File: src/rtl/morra_match_driver.sv
// rtl/morra_match_driver.sv - Morra Cinese match initiator: collects player moves, drives the game core, keeps score
module morra_match_driver #(
    parameter int TIMEOUT_CYCLES = 255
) (
    input  logic       clk,
    input  logic       rst_n,
    input  logic       start,
    input  logic [3:0] cfg_extra,
    input  logic [1:0] p1_move,
    input  logic       p1_valid,
    output logic       p1_ready,
    input  logic [1:0] p2_move,
    input  logic       p2_valid,
    output logic       p2_ready,
    output logic [1:0] primo,
    output logic [1:0] secondo,
    output logic       inizia,
    input  logic [1:0] manche,
    input  logic [1:0] partita,
    output logic       busy,
    output logic       done,
    output logic       timeout,
    output logic [1:0] winner,
    output logic [4:0] wins1,
    output logic [4:0] wins2,
    output logic [4:0] ties,
    output logic [4:0] rejected
);

    localparam int TW = $clog2(TIMEOUT_CYCLES + 1);
    localparam logic [TW-1:0] TLAST = TW'(TIMEOUT_CYCLES - 1);

    typedef enum logic [2:0] {
        IDLE    = 3'd0,
        INIT    = 3'd1,
        COLLECT = 3'd2,
        PLAY    = 3'd3,
        CHECK   = 3'd4,
        DONE    = 3'd5
    } state_t;

    state_t        state, state_next;
    logic [3:0]    cfg_q;
    logic [1:0]    mv1, mv2;
    logic          have1, have2;
    logic          take1, take2;
    logic [TW-1:0] tcnt;

    function automatic logic [4:0] sat_inc(input logic [4:0] v);
        return (v == 5'd31) ? v : v + 5'd1;
    endfunction

    // A 00 move is never stored, so the player stays ready.
    assign take1 = (state == COLLECT) && !have1 && p1_valid && (p1_move != 2'b00);
    assign take2 = (state == COLLECT) && !have2 && p2_valid && (p2_move != 2'b00);

    always_comb begin
        state_next = state;
        primo      = 2'b00;
        secondo    = 2'b00;
        inizia     = 1'b0;
        p1_ready   = 1'b0;
        p2_ready   = 1'b0;
        busy       = 1'b0;
        case (state)
            IDLE, DONE: begin
                if (start) state_next = INIT;
            end
            INIT: begin
                busy       = 1'b1;
                inizia     = 1'b1;
                primo      = cfg_q[3:2];
                secondo    = cfg_q[1:0];
                state_next = COLLECT;
            end
            COLLECT: begin
                busy     = 1'b1;
                p1_ready = !have1;
                p2_ready = !have2;
                // A move arriving on the final allowed cycle still starts the round.
                if ((have1 || take1) && (have2 || take2)) state_next = PLAY;
                else if (tcnt == TLAST)                   state_next = DONE;
            end
            PLAY: begin
                busy       = 1'b1;
                primo      = mv1;
                secondo    = mv2;
                state_next = CHECK;
            end
            CHECK: begin
                busy       = 1'b1;
                state_next = (partita != 2'b00) ? DONE : COLLECT;
            end
            default: state_next = IDLE;
        endcase
    end

    always_ff @(posedge clk or negedge rst_n) begin
        if (!rst_n) begin
            state    <= IDLE;
            cfg_q    <= 4'd0;
            mv1      <= 2'b00;
            mv2      <= 2'b00;
            have1    <= 1'b0;
            have2    <= 1'b0;
            tcnt     <= '0;
            done     <= 1'b0;
            timeout  <= 1'b0;
            winner   <= 2'b00;
            wins1    <= 5'd0;
            wins2    <= 5'd0;
            ties     <= 5'd0;
            rejected <= 5'd0;
        end else begin
            state <= state_next;
            case (state)
                IDLE, DONE: begin
                    if (start) begin
                        cfg_q    <= cfg_extra;
                        mv1      <= 2'b00;
                        mv2      <= 2'b00;
                        have1    <= 1'b0;
                        have2    <= 1'b0;
                        done     <= 1'b0;
                        timeout  <= 1'b0;
                        winner   <= 2'b00;
                        wins1    <= 5'd0;
                        wins2    <= 5'd0;
                        ties     <= 5'd0;
                        rejected <= 5'd0;
                    end
                end
                INIT: tcnt <= '0;
                COLLECT: begin
                    tcnt <= tcnt + TW'(1);
                    if (take1) begin
                        mv1   <= p1_move;
                        have1 <= 1'b1;
                    end
                    if (take2) begin
                        mv2   <= p2_move;
                        have2 <= 1'b1;
                    end
                    if (state_next == DONE) begin
                        done    <= 1'b1;
                        timeout <= 1'b1;
                        winner  <= 2'b00;
                    end
                end
                PLAY: begin
                    case (manche)
                        2'b01:   wins1    <= sat_inc(wins1);
                        2'b10:   wins2    <= sat_inc(wins2);
                        2'b11:   ties     <= sat_inc(ties);
                        default: rejected <= sat_inc(rejected);
                    endcase
                    mv1   <= 2'b00;
                    mv2   <= 2'b00;
                    have1 <= 1'b0;
                    have2 <= 1'b0;
                end
                CHECK: begin
                    tcnt <= '0;
                    if (partita != 2'b00) begin
                        winner <= partita;
                        done   <= 1'b1;
                    end
                end
                default: ;
            endcase
        end
    end

endmodule

File: config.mk
export PLATFORM = asap7
export DESIGN_NAME = morra_match_driver
export DESIGN_NICKNAME = d
export VERILOG_FILES = /design/src/rtl/morra_match_driver.sv
export SDC_FILE = /design/constraint.sdc
export NUM_CORES = 1
export LEC_CHECK = 0
export BUFFER_PORTS_ARGS = -buffer_cell BUFx2_ASAP7_75t_R
export CAP_MARGIN = 5
export CORE_MARGIN = 1.2
export CORE_UTILIZATION = 30
export CORNER = BC
export CTS_CLUSTER_DIAMETER = 40
export DETAILED_ROUTE_END_ITERATION = 7
export SLEW_MARGIN = 15
export SYNTH_ARGS = -nofsm -noshare
export SYNTH_HDL_FRONTEND = slang
export SYNTH_SLANG_ARGS = --single-unit
File: constraint.sdc
# times in ps, capacitances in fF
create_clock -name clk -period 250 [get_ports clk]
set_input_delay 50 -clock clk [delete_from_list [all_inputs] [get_ports clk]]
set_output_delay 50 -clock clk [all_outputs]
set_load 3 [all_outputs]
# After elaboration in Yosys (flattened, before gate mapping)

Index checks and enable logic that the tools add are counted.

Output and inout port bits: 32
Word-level logic and storage cells: 121
Bits in registers: 45

Reduce and logical (&&, ||, !) cells: 33
Add/subtract/negate cells: 5
Mux-type cells: 42
Eq/ne operators: 27

Operator list:

| cell                                                            | number |
|---|---|
| 5-bit two-way mux                                               | 9 |
| 5-bit one-hot mux with 2 select lines                           | 4 |
| 2-bit != test, second input constant                            | 12 |
| 5-bit by 1-bit adder with 5-bit output, second input constant   | 4 |
| 5-bit == test, second input constant                            | 4 |
| 4-bit AND reduction                                             | 5 |
| 2-bit one-hot mux with 3 select lines                           | 3 |
| 8-bit one-hot mux with 2 select lines                           | 1 |
| 3-bit one-hot mux with 5 select lines                           | 1 |
| 3-bit two-way mux                                               | 4 |
| 2-bit nonzero test                                              | 6 |
| 2-bit two-way mux                                               | 5 |
| 3-bit == test, second input constant                            | 3 |
| 1-bit two-way mux                                               | 9 |
| 1-bit one-hot mux with 3 select lines                           | 3 |
| 3-bit AND reduction                                             | 3 |
| 8-bit by 1-bit adder with 8-bit output, second input constant   | 1 |
| 8-bit == test, second input constant                            | 1 |
| 2-bit one-hot mux with 2 select lines                           | 2 |
| 1-bit logical AND                                               | 7 |
| 3-bit by 2-bit == test with 1-bit output, second input constant | 2 |
| 3-bit nonzero test                                              | 2 |
| 2-bit == test, second input constant                            | 2 |
| 2-bit OR reduction                                              | 2 |
| 10 further kinds                                                | 12 |

# Longest topological paths before layout

Gate-level depths: netlist of the first run.

Depth after elaboration: 11
Depth in mapped cells: 7
Mapped depth without buffers: 5

# Worst setup path before layout of the first run

Ideal clock, no wire load.

Kind: register to output
Start point: register state[0]
End point: output p1_ready
Setup slack: 54.3 ps
Path buffers: 2
Cell stages (with the launch flop): 6
Arrival time: 145.7 ps
Data required time: 200.0 ps
Cells stage by stage: DFFASRHQNx1 BUFx3 NAND2x1 NOR2x1 BUFx2 AND2x2

Word-level cells in the longest chain between the ends: 2

RTL lines:

| item                                     | RTL line | RTL |
|---|---|---|
| start, declared                          | 42       | `state_t state, state_next;` |
| start signal, assigned                   | 115      | `state <= state_next;` |
| 3-bit by 2-bit == test with 1-bit output | 65       | `case (state)` |
| 1-bit two-way mux                        | 65       |  |
| end, declared                            | 11       | `output logic p1_ready,` |

No other way between the ends.

# Final worst setup path of the first run

Start point: register state[1]
End point: output busy

Word-level cells in the longest chain between the ends: 3
Elaborated cells on any way between the ends: 6
Those cells by class: eq/ne: 4; mux: 1; reduce/logical: 1

RTL lines:

| item                                                             | RTL line | RTL |
|---|---|---|
| 3-bit by 2-bit == test with 1-bit output (tied with other cells) | 65       |  |
| 4-bit OR reduction (no source line) (*)                          | --       |  |
| 1-bit two-way mux (*)                                            | 65       |  |
| end, declared                                                    | 20       | `output logic busy,` |

Mark *: on every way between the ends. The rest lies on a longest branch, timed or not.

==> run summary, run 1 <==
Worst hold slack: 16.8 ps
H-tree levels: 2
Flop-to-flop setup slack: 39 ps
Syn Inst Count: 270
Routed WL per cell: 1.72 um
Hpwl dp: 598 um
Worst vdd rail ir drop: 8.05 mV
Worst hold path class: primary input to register
Max Slew Vio Count: 0
Rel. slew slack: 53.0%
Synth cell types: 25
Clk buf depth: 2
Crit path kind: register to output pin
First-pass GRT wire length: 1280 um
Routed M2 length: 314 um
IO Port Bufs: 48
Setup TNS: 0 ps
M3 Routed Length: 376 um
Yosys top cell by area: DFFASRHQNx1
Drt first-iter violations: 83
Syn Area/Cell: 0.136 um^2
Die height: 13.5 um
Min cycle time layout: 243 ps
DR top layer: M5
CTS tree: built
Yosys warns: 1
Ys flop type: DFFASRHQNx1
Seq/Total Area, Yosys: 46.4%
Area grow syn2layout: 24.6%
Ranking of synthesized cells by area: DFFASRHQNx1, AO21x1, INVx1
CP endpoint kind: output pin
Max Cap Viol: 0
FF-to-FF path depth: 6
Worst r2r src: state[2]
Worst-margin pin slew: 150 ps
Critical path launch point type: register
Top cell type's share of synthesized area: 46.4%
Design Area, Final: 45.8 um^2
Vias/cell: 6.19
DRT Pass-1 Iters: 2
Vias in the first global route: 2676
Synthesized area: 36.7 um^2
R2R Path End: ties[1]
Via Count: 2793
RSZ-0062 raised after global routing: false
Placer Congestion: 0.531
Max Fclk: 4120 MHz
Starting Density: 30.9%
Ant diodes: 0
Asr flop ratio synth: 100%
CORE AREA: 119 um^2
Die Wd: 13.5 um
Die area: 181 um^2
GRT Util Overall: 5.33%
WP data required: 200 ps
Layout Nets: 387
Layout Skew: 3.31 ps
Fillers: 612
Status: finished, final reports clean
Clock slew at reported path FFs: 21 ps
Grt total ovfl: 0
Hold Fails Final Rpt: 0
DRC Markers: 0
Power per cell area: 26800 nW/um^2
Worst skew pair latency: 43 ps
Root buf cell: BUFx4
Total power: 0.00123 W
Placed standard-cell area: 44.4 um^2
Routed WL: 777 um
Largest net degree at the start of global routing: 46
LEAKAGE: 22.0 nW
M4 WL: 72 um
Worst Setup SP: state[1]
Rows: 40
Crit path to: busy
Num CTS Buffers: 5
Antenna Nets Post-Route: 0
CTS Sinks: 45
Setup violations, final: 0
CP max FO: 5
Critical path data arrival time: 193 ps
Fraction of the cycle the final worst path needs: 97.1%
Synth Register Bits: 45
Ratio of cells with drive above 1 in the final layout: 29.1%
Io pins: 49
## cell usage in the layout (no fill, tap or decap), types with 9 or more instances in the layout
cell type and n:
AND2x2 13, AND3x1 11, AO21x1 34, AO32x1 12
AOI21x1 10, BUFx2 49, BUFx3 9, DFFASRHQNx1 45
INVx1 43, NAND2x1 10, NOR2x1 17, OA21x2 12
OR2x2 10, TIEHIx1 45
## worst min path at each step
stage                  from  endpoint  slack, ps  depth (start not counted)
2_1_floorplan         rst_n  cfg_q[0]         33                          0
3_3_place_gp       wins2[4]  wins2[4]         40                          1
3_5_place_dp           done      done         40                          1
4_1_cts        cfg_extra[3]  cfg_q[3]         17                          2
5_1_grt        cfg_extra[3]  cfg_q[3]         15                          2
6_report       cfg_extra[3]  cfg_q[3]         17                          2
## cells by family after synthesis
kind of cell | after synthesis | synth area share, %
AOI/OAI and AO/OA | 82 | 23.5
xor gates and xnor gates | 2 | 0.873
buffers and inverters | 51 | 6.79
DFF | 45 | 46.4
other | 1 | 0.119
and+or+nand+nor | 89 | 22.3
## through the flow
step	cells	setup WS, ps	util, %
after floorplan	314	54.3	-
after global placement	440	42.5	37.3
after detailed placement	440	38.9	37.3
after CTS	449	1.55	38.3
after global routing	451	1.14	38.5
final	451	7.22	38.5
## flip-flops by register name (all words and copies together) (netlist names), 2 cells and up
name and cells:
mv1 2, state 3, cfg_q 4, wins1 5
wins2 5, mv2 2, rejected 5, winner 2
ties 5, tcnt 8
## report_power, final
group          internal (W)  total (W)  leakage (nW)  switching (W)
sequential         0.000297   0.000370          4.70      0.0000730
combinational      0.000296   0.000661          16.5       0.000365
clock              0.000107   0.000198         0.881      0.0000907
total              0.000700    0.00123          22.0       0.000529
## routing by layer
| metal | GRT usage (%) | vias up |
|---|---|---|
| M4 | 2.27 | 22 |
| M6 | 0 | 0 |
| M2 | 11.9 | 1562 |
| M5 | 0.990 | 0 |
| M3 | 10.9 | 123 |
| M7 | 0 | - |
| M1 | - | 1086 |
## critical path: stages, from the launching register on
cell	delay [ps]
DFFASRHQNx1	59
BUFx3	20
XNOR2x2	24
AO21x1	19
NAND2x1	9
BUFx2	19
## final cells by class
| type | count | area, um^2 | area share [%] |
|---|---|---|---|
| flip-flops and latches | 45 | 17.1 | 37.2 |
| tie cells | 45 | 1.97 | 4.30 |
| repair buffers | 57 | 4.29 | 9.36 |
| well taps | 80 | 2.33 | 5.09 |
| inverters | 43 | 1.88 | 4.11 |
| clock buffers | 8 | 1.05 | 2.29 |
| multi-input cells | 173 | 17.2 | 37.6 |
## cell usage after synthesis, types with 2 or more instances
cell type	n
AND2x2	13
AND3x1	11
AND4x1	5
AND5x1	2
AO21x1	34
AO32x1	12
AOI21x1	10
BUFx2	6
BUFx3	2
DFFASRHQNx1	45
INVx1	43
NAND2x1	11
NOR2x1	17
OA211x2	2
OA21x2	12
OAI21x1	7
OAI22x1	4
OR2x2	10
OR3x1	8
OR4x1	7
OR5x1	4
XNOR2x2	2
## repair_timing
action / CTS / global route
setup buffers: 1 / 2
resized for setup: 1 / 1
endpoints found under the setup margin: 6 / 5
hold buffers: 0 / 0
Power figures use the tool's default switching activity.
==> inputs of run 2 (changes only) <==
- BUFFER_PORTS_ARGS: -buffer_cell BUFx2_ASAP7_75t_R -> unset
- DONT_BUFFER_PORTS: unset -> 1
==> run 2 against run 1 <==
Effect of this change:
- global-route usage decreased by 0.23 points
- flip-flop and latch count unchanged
- non-clock buffer count decreased by 48
==> run summary, run 2 (same netlist as run 1, synthesis figures left out) <==
Critical path data arrival time: 191 ps (-2 ps)
FF/Latch Area: 17.1 um^2 (unchanged)
LEAKAGE: 19.4 nW (-12%)
Combinational group share of total power: 51.6% (-2.2 points)
Status: finished, final reports clean
Worst vdd rail ir drop: 7.70 mV (-4.3%)
CTS resizes: 0 (-1)
Worst stage delay on the critical path: 50 ps (-9 ps)
Grt total ovfl: 0 (unchanged)
Antenna Nets Post-Route: 0 (unchanged)
CORE AREA: 119 um^2 (unchanged)
Worst-margin pin slew: 151 ps (+0.726 ps)
Power per cell area: 27400 nW/um^2 (+2.2%)
Setup violations, final: 0 (unchanged)
Worst skew pair latency: 42 ps (about the same)
Die Wd: 13.5 um (unchanged)
Min cycle time layout: 241 ps (-1.60 ps)
Vias in the first global route: 2372 (-11%)
Io pins: 49 (unchanged)
Area occupied by multi-input gates: 17.1 um^2 (-0.42%)
Crit path cell chain: BUFx6f -> XNOR2x2 -> AO21x1 -> NAND2x1
CTS Sinks: 45 (unchanged)
Vias/cell: 6.50 (+4.9%)
Placer Congestion: 0.528 (-0.40%)
Die height: 13.5 um (unchanged)
CP max FO: 9 (+4)
Ant diodes: 0 (unchanged)
Clk buf depth: 2 (unchanged)
Hpwl dp: 569 um (-4.9%)
First-pass GRT wire length: 1190 um (-6.7%)
Die area: 181 um^2 (unchanged)
Routed WL per cell: 1.86 um (+8.0%)
Internal Power: 0.000652 W (-6.8%)
Most frequent cells in the layout: DFFASRHQNx1, TIEHIx1, INVx1, AO21x1, NOR2x1
DRT Pass-1 Iters: 3 (+1)
M4 WL: 81 um (+13%)
Sw Share: 43.8% (+0.76 points)
Clk pwr share: 16.8% (+0.7 points)
HP Start: cfg_extra[2]
Rows: 40 (unchanged)
CP endpoint kind: output pin
Most flops, register: tcnt
CTS tree: built
Routed WL: 750 um (-3.5%)
DRC Markers: 0 (unchanged)
Placed standard-cell area: 40.7 um^2 (-8.3%)
Root buf cell: BUFx4
NetSw: 0.000509 W (-3.8%)
Layout Nets: 339 (-12%)
RSZ-0062 raised after global routing: false
Worst r2r src: state[2]
Critical path launch point type: register
IO Port Bufs: 0 (-100%)
Drt first-iter violations: 40 (-52%)
Area grow syn2layout: 15.2%
Crit path buf inv count: 1 (-1)
Hold Fails Final Rpt: 0 (unchanged)
Via Count: 2618 (-6.3%)
Slowest CP cell: DFFASRHQNx1
Crit path kind: register to output pin
Max FFs per register: 8 (unchanged)
Max Fclk: 4150 MHz (+0.66%)
Rel. slew slack: 52.8% (-0.23 points)
Crit-path leading delay family: flip-flops
Worst hold path class: primary input to register
Clock slew at reported path FFs: 19 ps (about the same)
Starting Density: 30.9% (unchanged)
Ratio of cells with drive above 1 in the final layout: 18.0% (-11 points)
Routed M2 length: 308 um (-1.9%)
Fillers: 593 (-3.1%)
Design Area, Final: 42.3 um^2 (-7.6%)
M3 Routed Length: 342 um (-9.0%)
Largest net degree at the start of global routing: 46 (unchanged)
Setup TNS: 0 ps (unchanged)
WP data required: 200 ps (about the same)
GRT Util Overall: 5.10% (-0.23 points)
Fraction of the cycle the final worst path needs: 96.5% (-0.64 points)
Max Cap Viol: 0 (unchanged)
Part of the power in registers: 31.6% (+1.5 points)
Layout Skew: 2.54 ps (-0.776 ps)
H-tree levels: 2 (unchanged)
Max Slew Vio Count: 0 (unchanged)
Worst Setup SP: state[0]
Num CTS Buffers: 5 (unchanged)
[run 2: worst register-to-register path: cells and delay by family (launching register included)]
kind / cells / stage delay, ps
flops: 1 / 57
compound gates: 3 / 64
simple gates: 2 / 54
buf+inv: 1 / 27
[run 2: cell type report]
type	instances	area share (%)
multi-input combinational	173	40.5
tie	45	4.65
timing repair buffer	9	2.10
clock buffer	8	2.48
inverter	43	4.44
sequential	45	40.3
tap	80	5.51
[run 2: metrics by stage]
stage / utilization, % / setup slack, ps / hold WS, ps / instances / total power [W]
2_1_floorplan: - / 54.3 / 33.1 / 314 / 0.000895
3_3_place_gp: 34.2 / 36.8 / 34.2 / 390 / 0.000942
3_5_place_dp: 34.2 / 34.3 / 34.1 / 390 / 0.000946
4_1_cts: 35.6 / 8.55 / 5.29 / 403 / 0.00117
5_1_grt: 35.6 / 0.711 / 4.26 / 403 / 0.00121
6_report: 35.6 / 8.82 / 6.35 / 403 / 0.00116
[run 2: path summary, 6_finish.rpt]
| kind | endpoint | slack (ps) | depth (start not counted) |
|---|---|---|---|
| setup / recovery | busy | 9 | 4 |
| hold / removal | cfg_q[2] | 6 | 1 |
| setup reg to reg | ties[1] | 36 | 6 |
| hold reg to reg | wins2[4] | 41 | 1 |
| max in group asynchronous | mv1[1] | 186 | 1 |
| min in group asynchronous | rejected[1] | 32 | 1 |
[run 2: repair_timing]
| action | 4_1_cts | 5_1_grt |
|---|---|---|
| setup endpoints to repair | 6 | 0 |
| hold buffers | 1 | 0 |
| endpoints found under the hold margin | 45 | 0 |
| setup buffers | 4 | 0 |
[run 2: power by group through the flow]
stage / combinational (W) / sequential (W) / clock (W)
3_3_place_gp: 0.000555 / 0.000387 / 0
4_1_cts: 0.000603 / 0.000368 / 0.000198
5_1_grt: 0.000633 / 0.000372 / 0.000206
2_1_floorplan: 0.000532 / 0.000364 / 0
6_report: 0.000599 / 0.000367 / 0.000195
3_5_place_dp: 0.000557 / 0.000389 / 0
[run 2: metal layers]
metal	part of all wire, %	up-vias	track usage, %
M1	-	990	-
M2	41	1484	11.9
M3	46	118	9.44
M4	11	26	2.69
M5	2.3	0	1.08
M6	0	0	0
M7	0	-	0
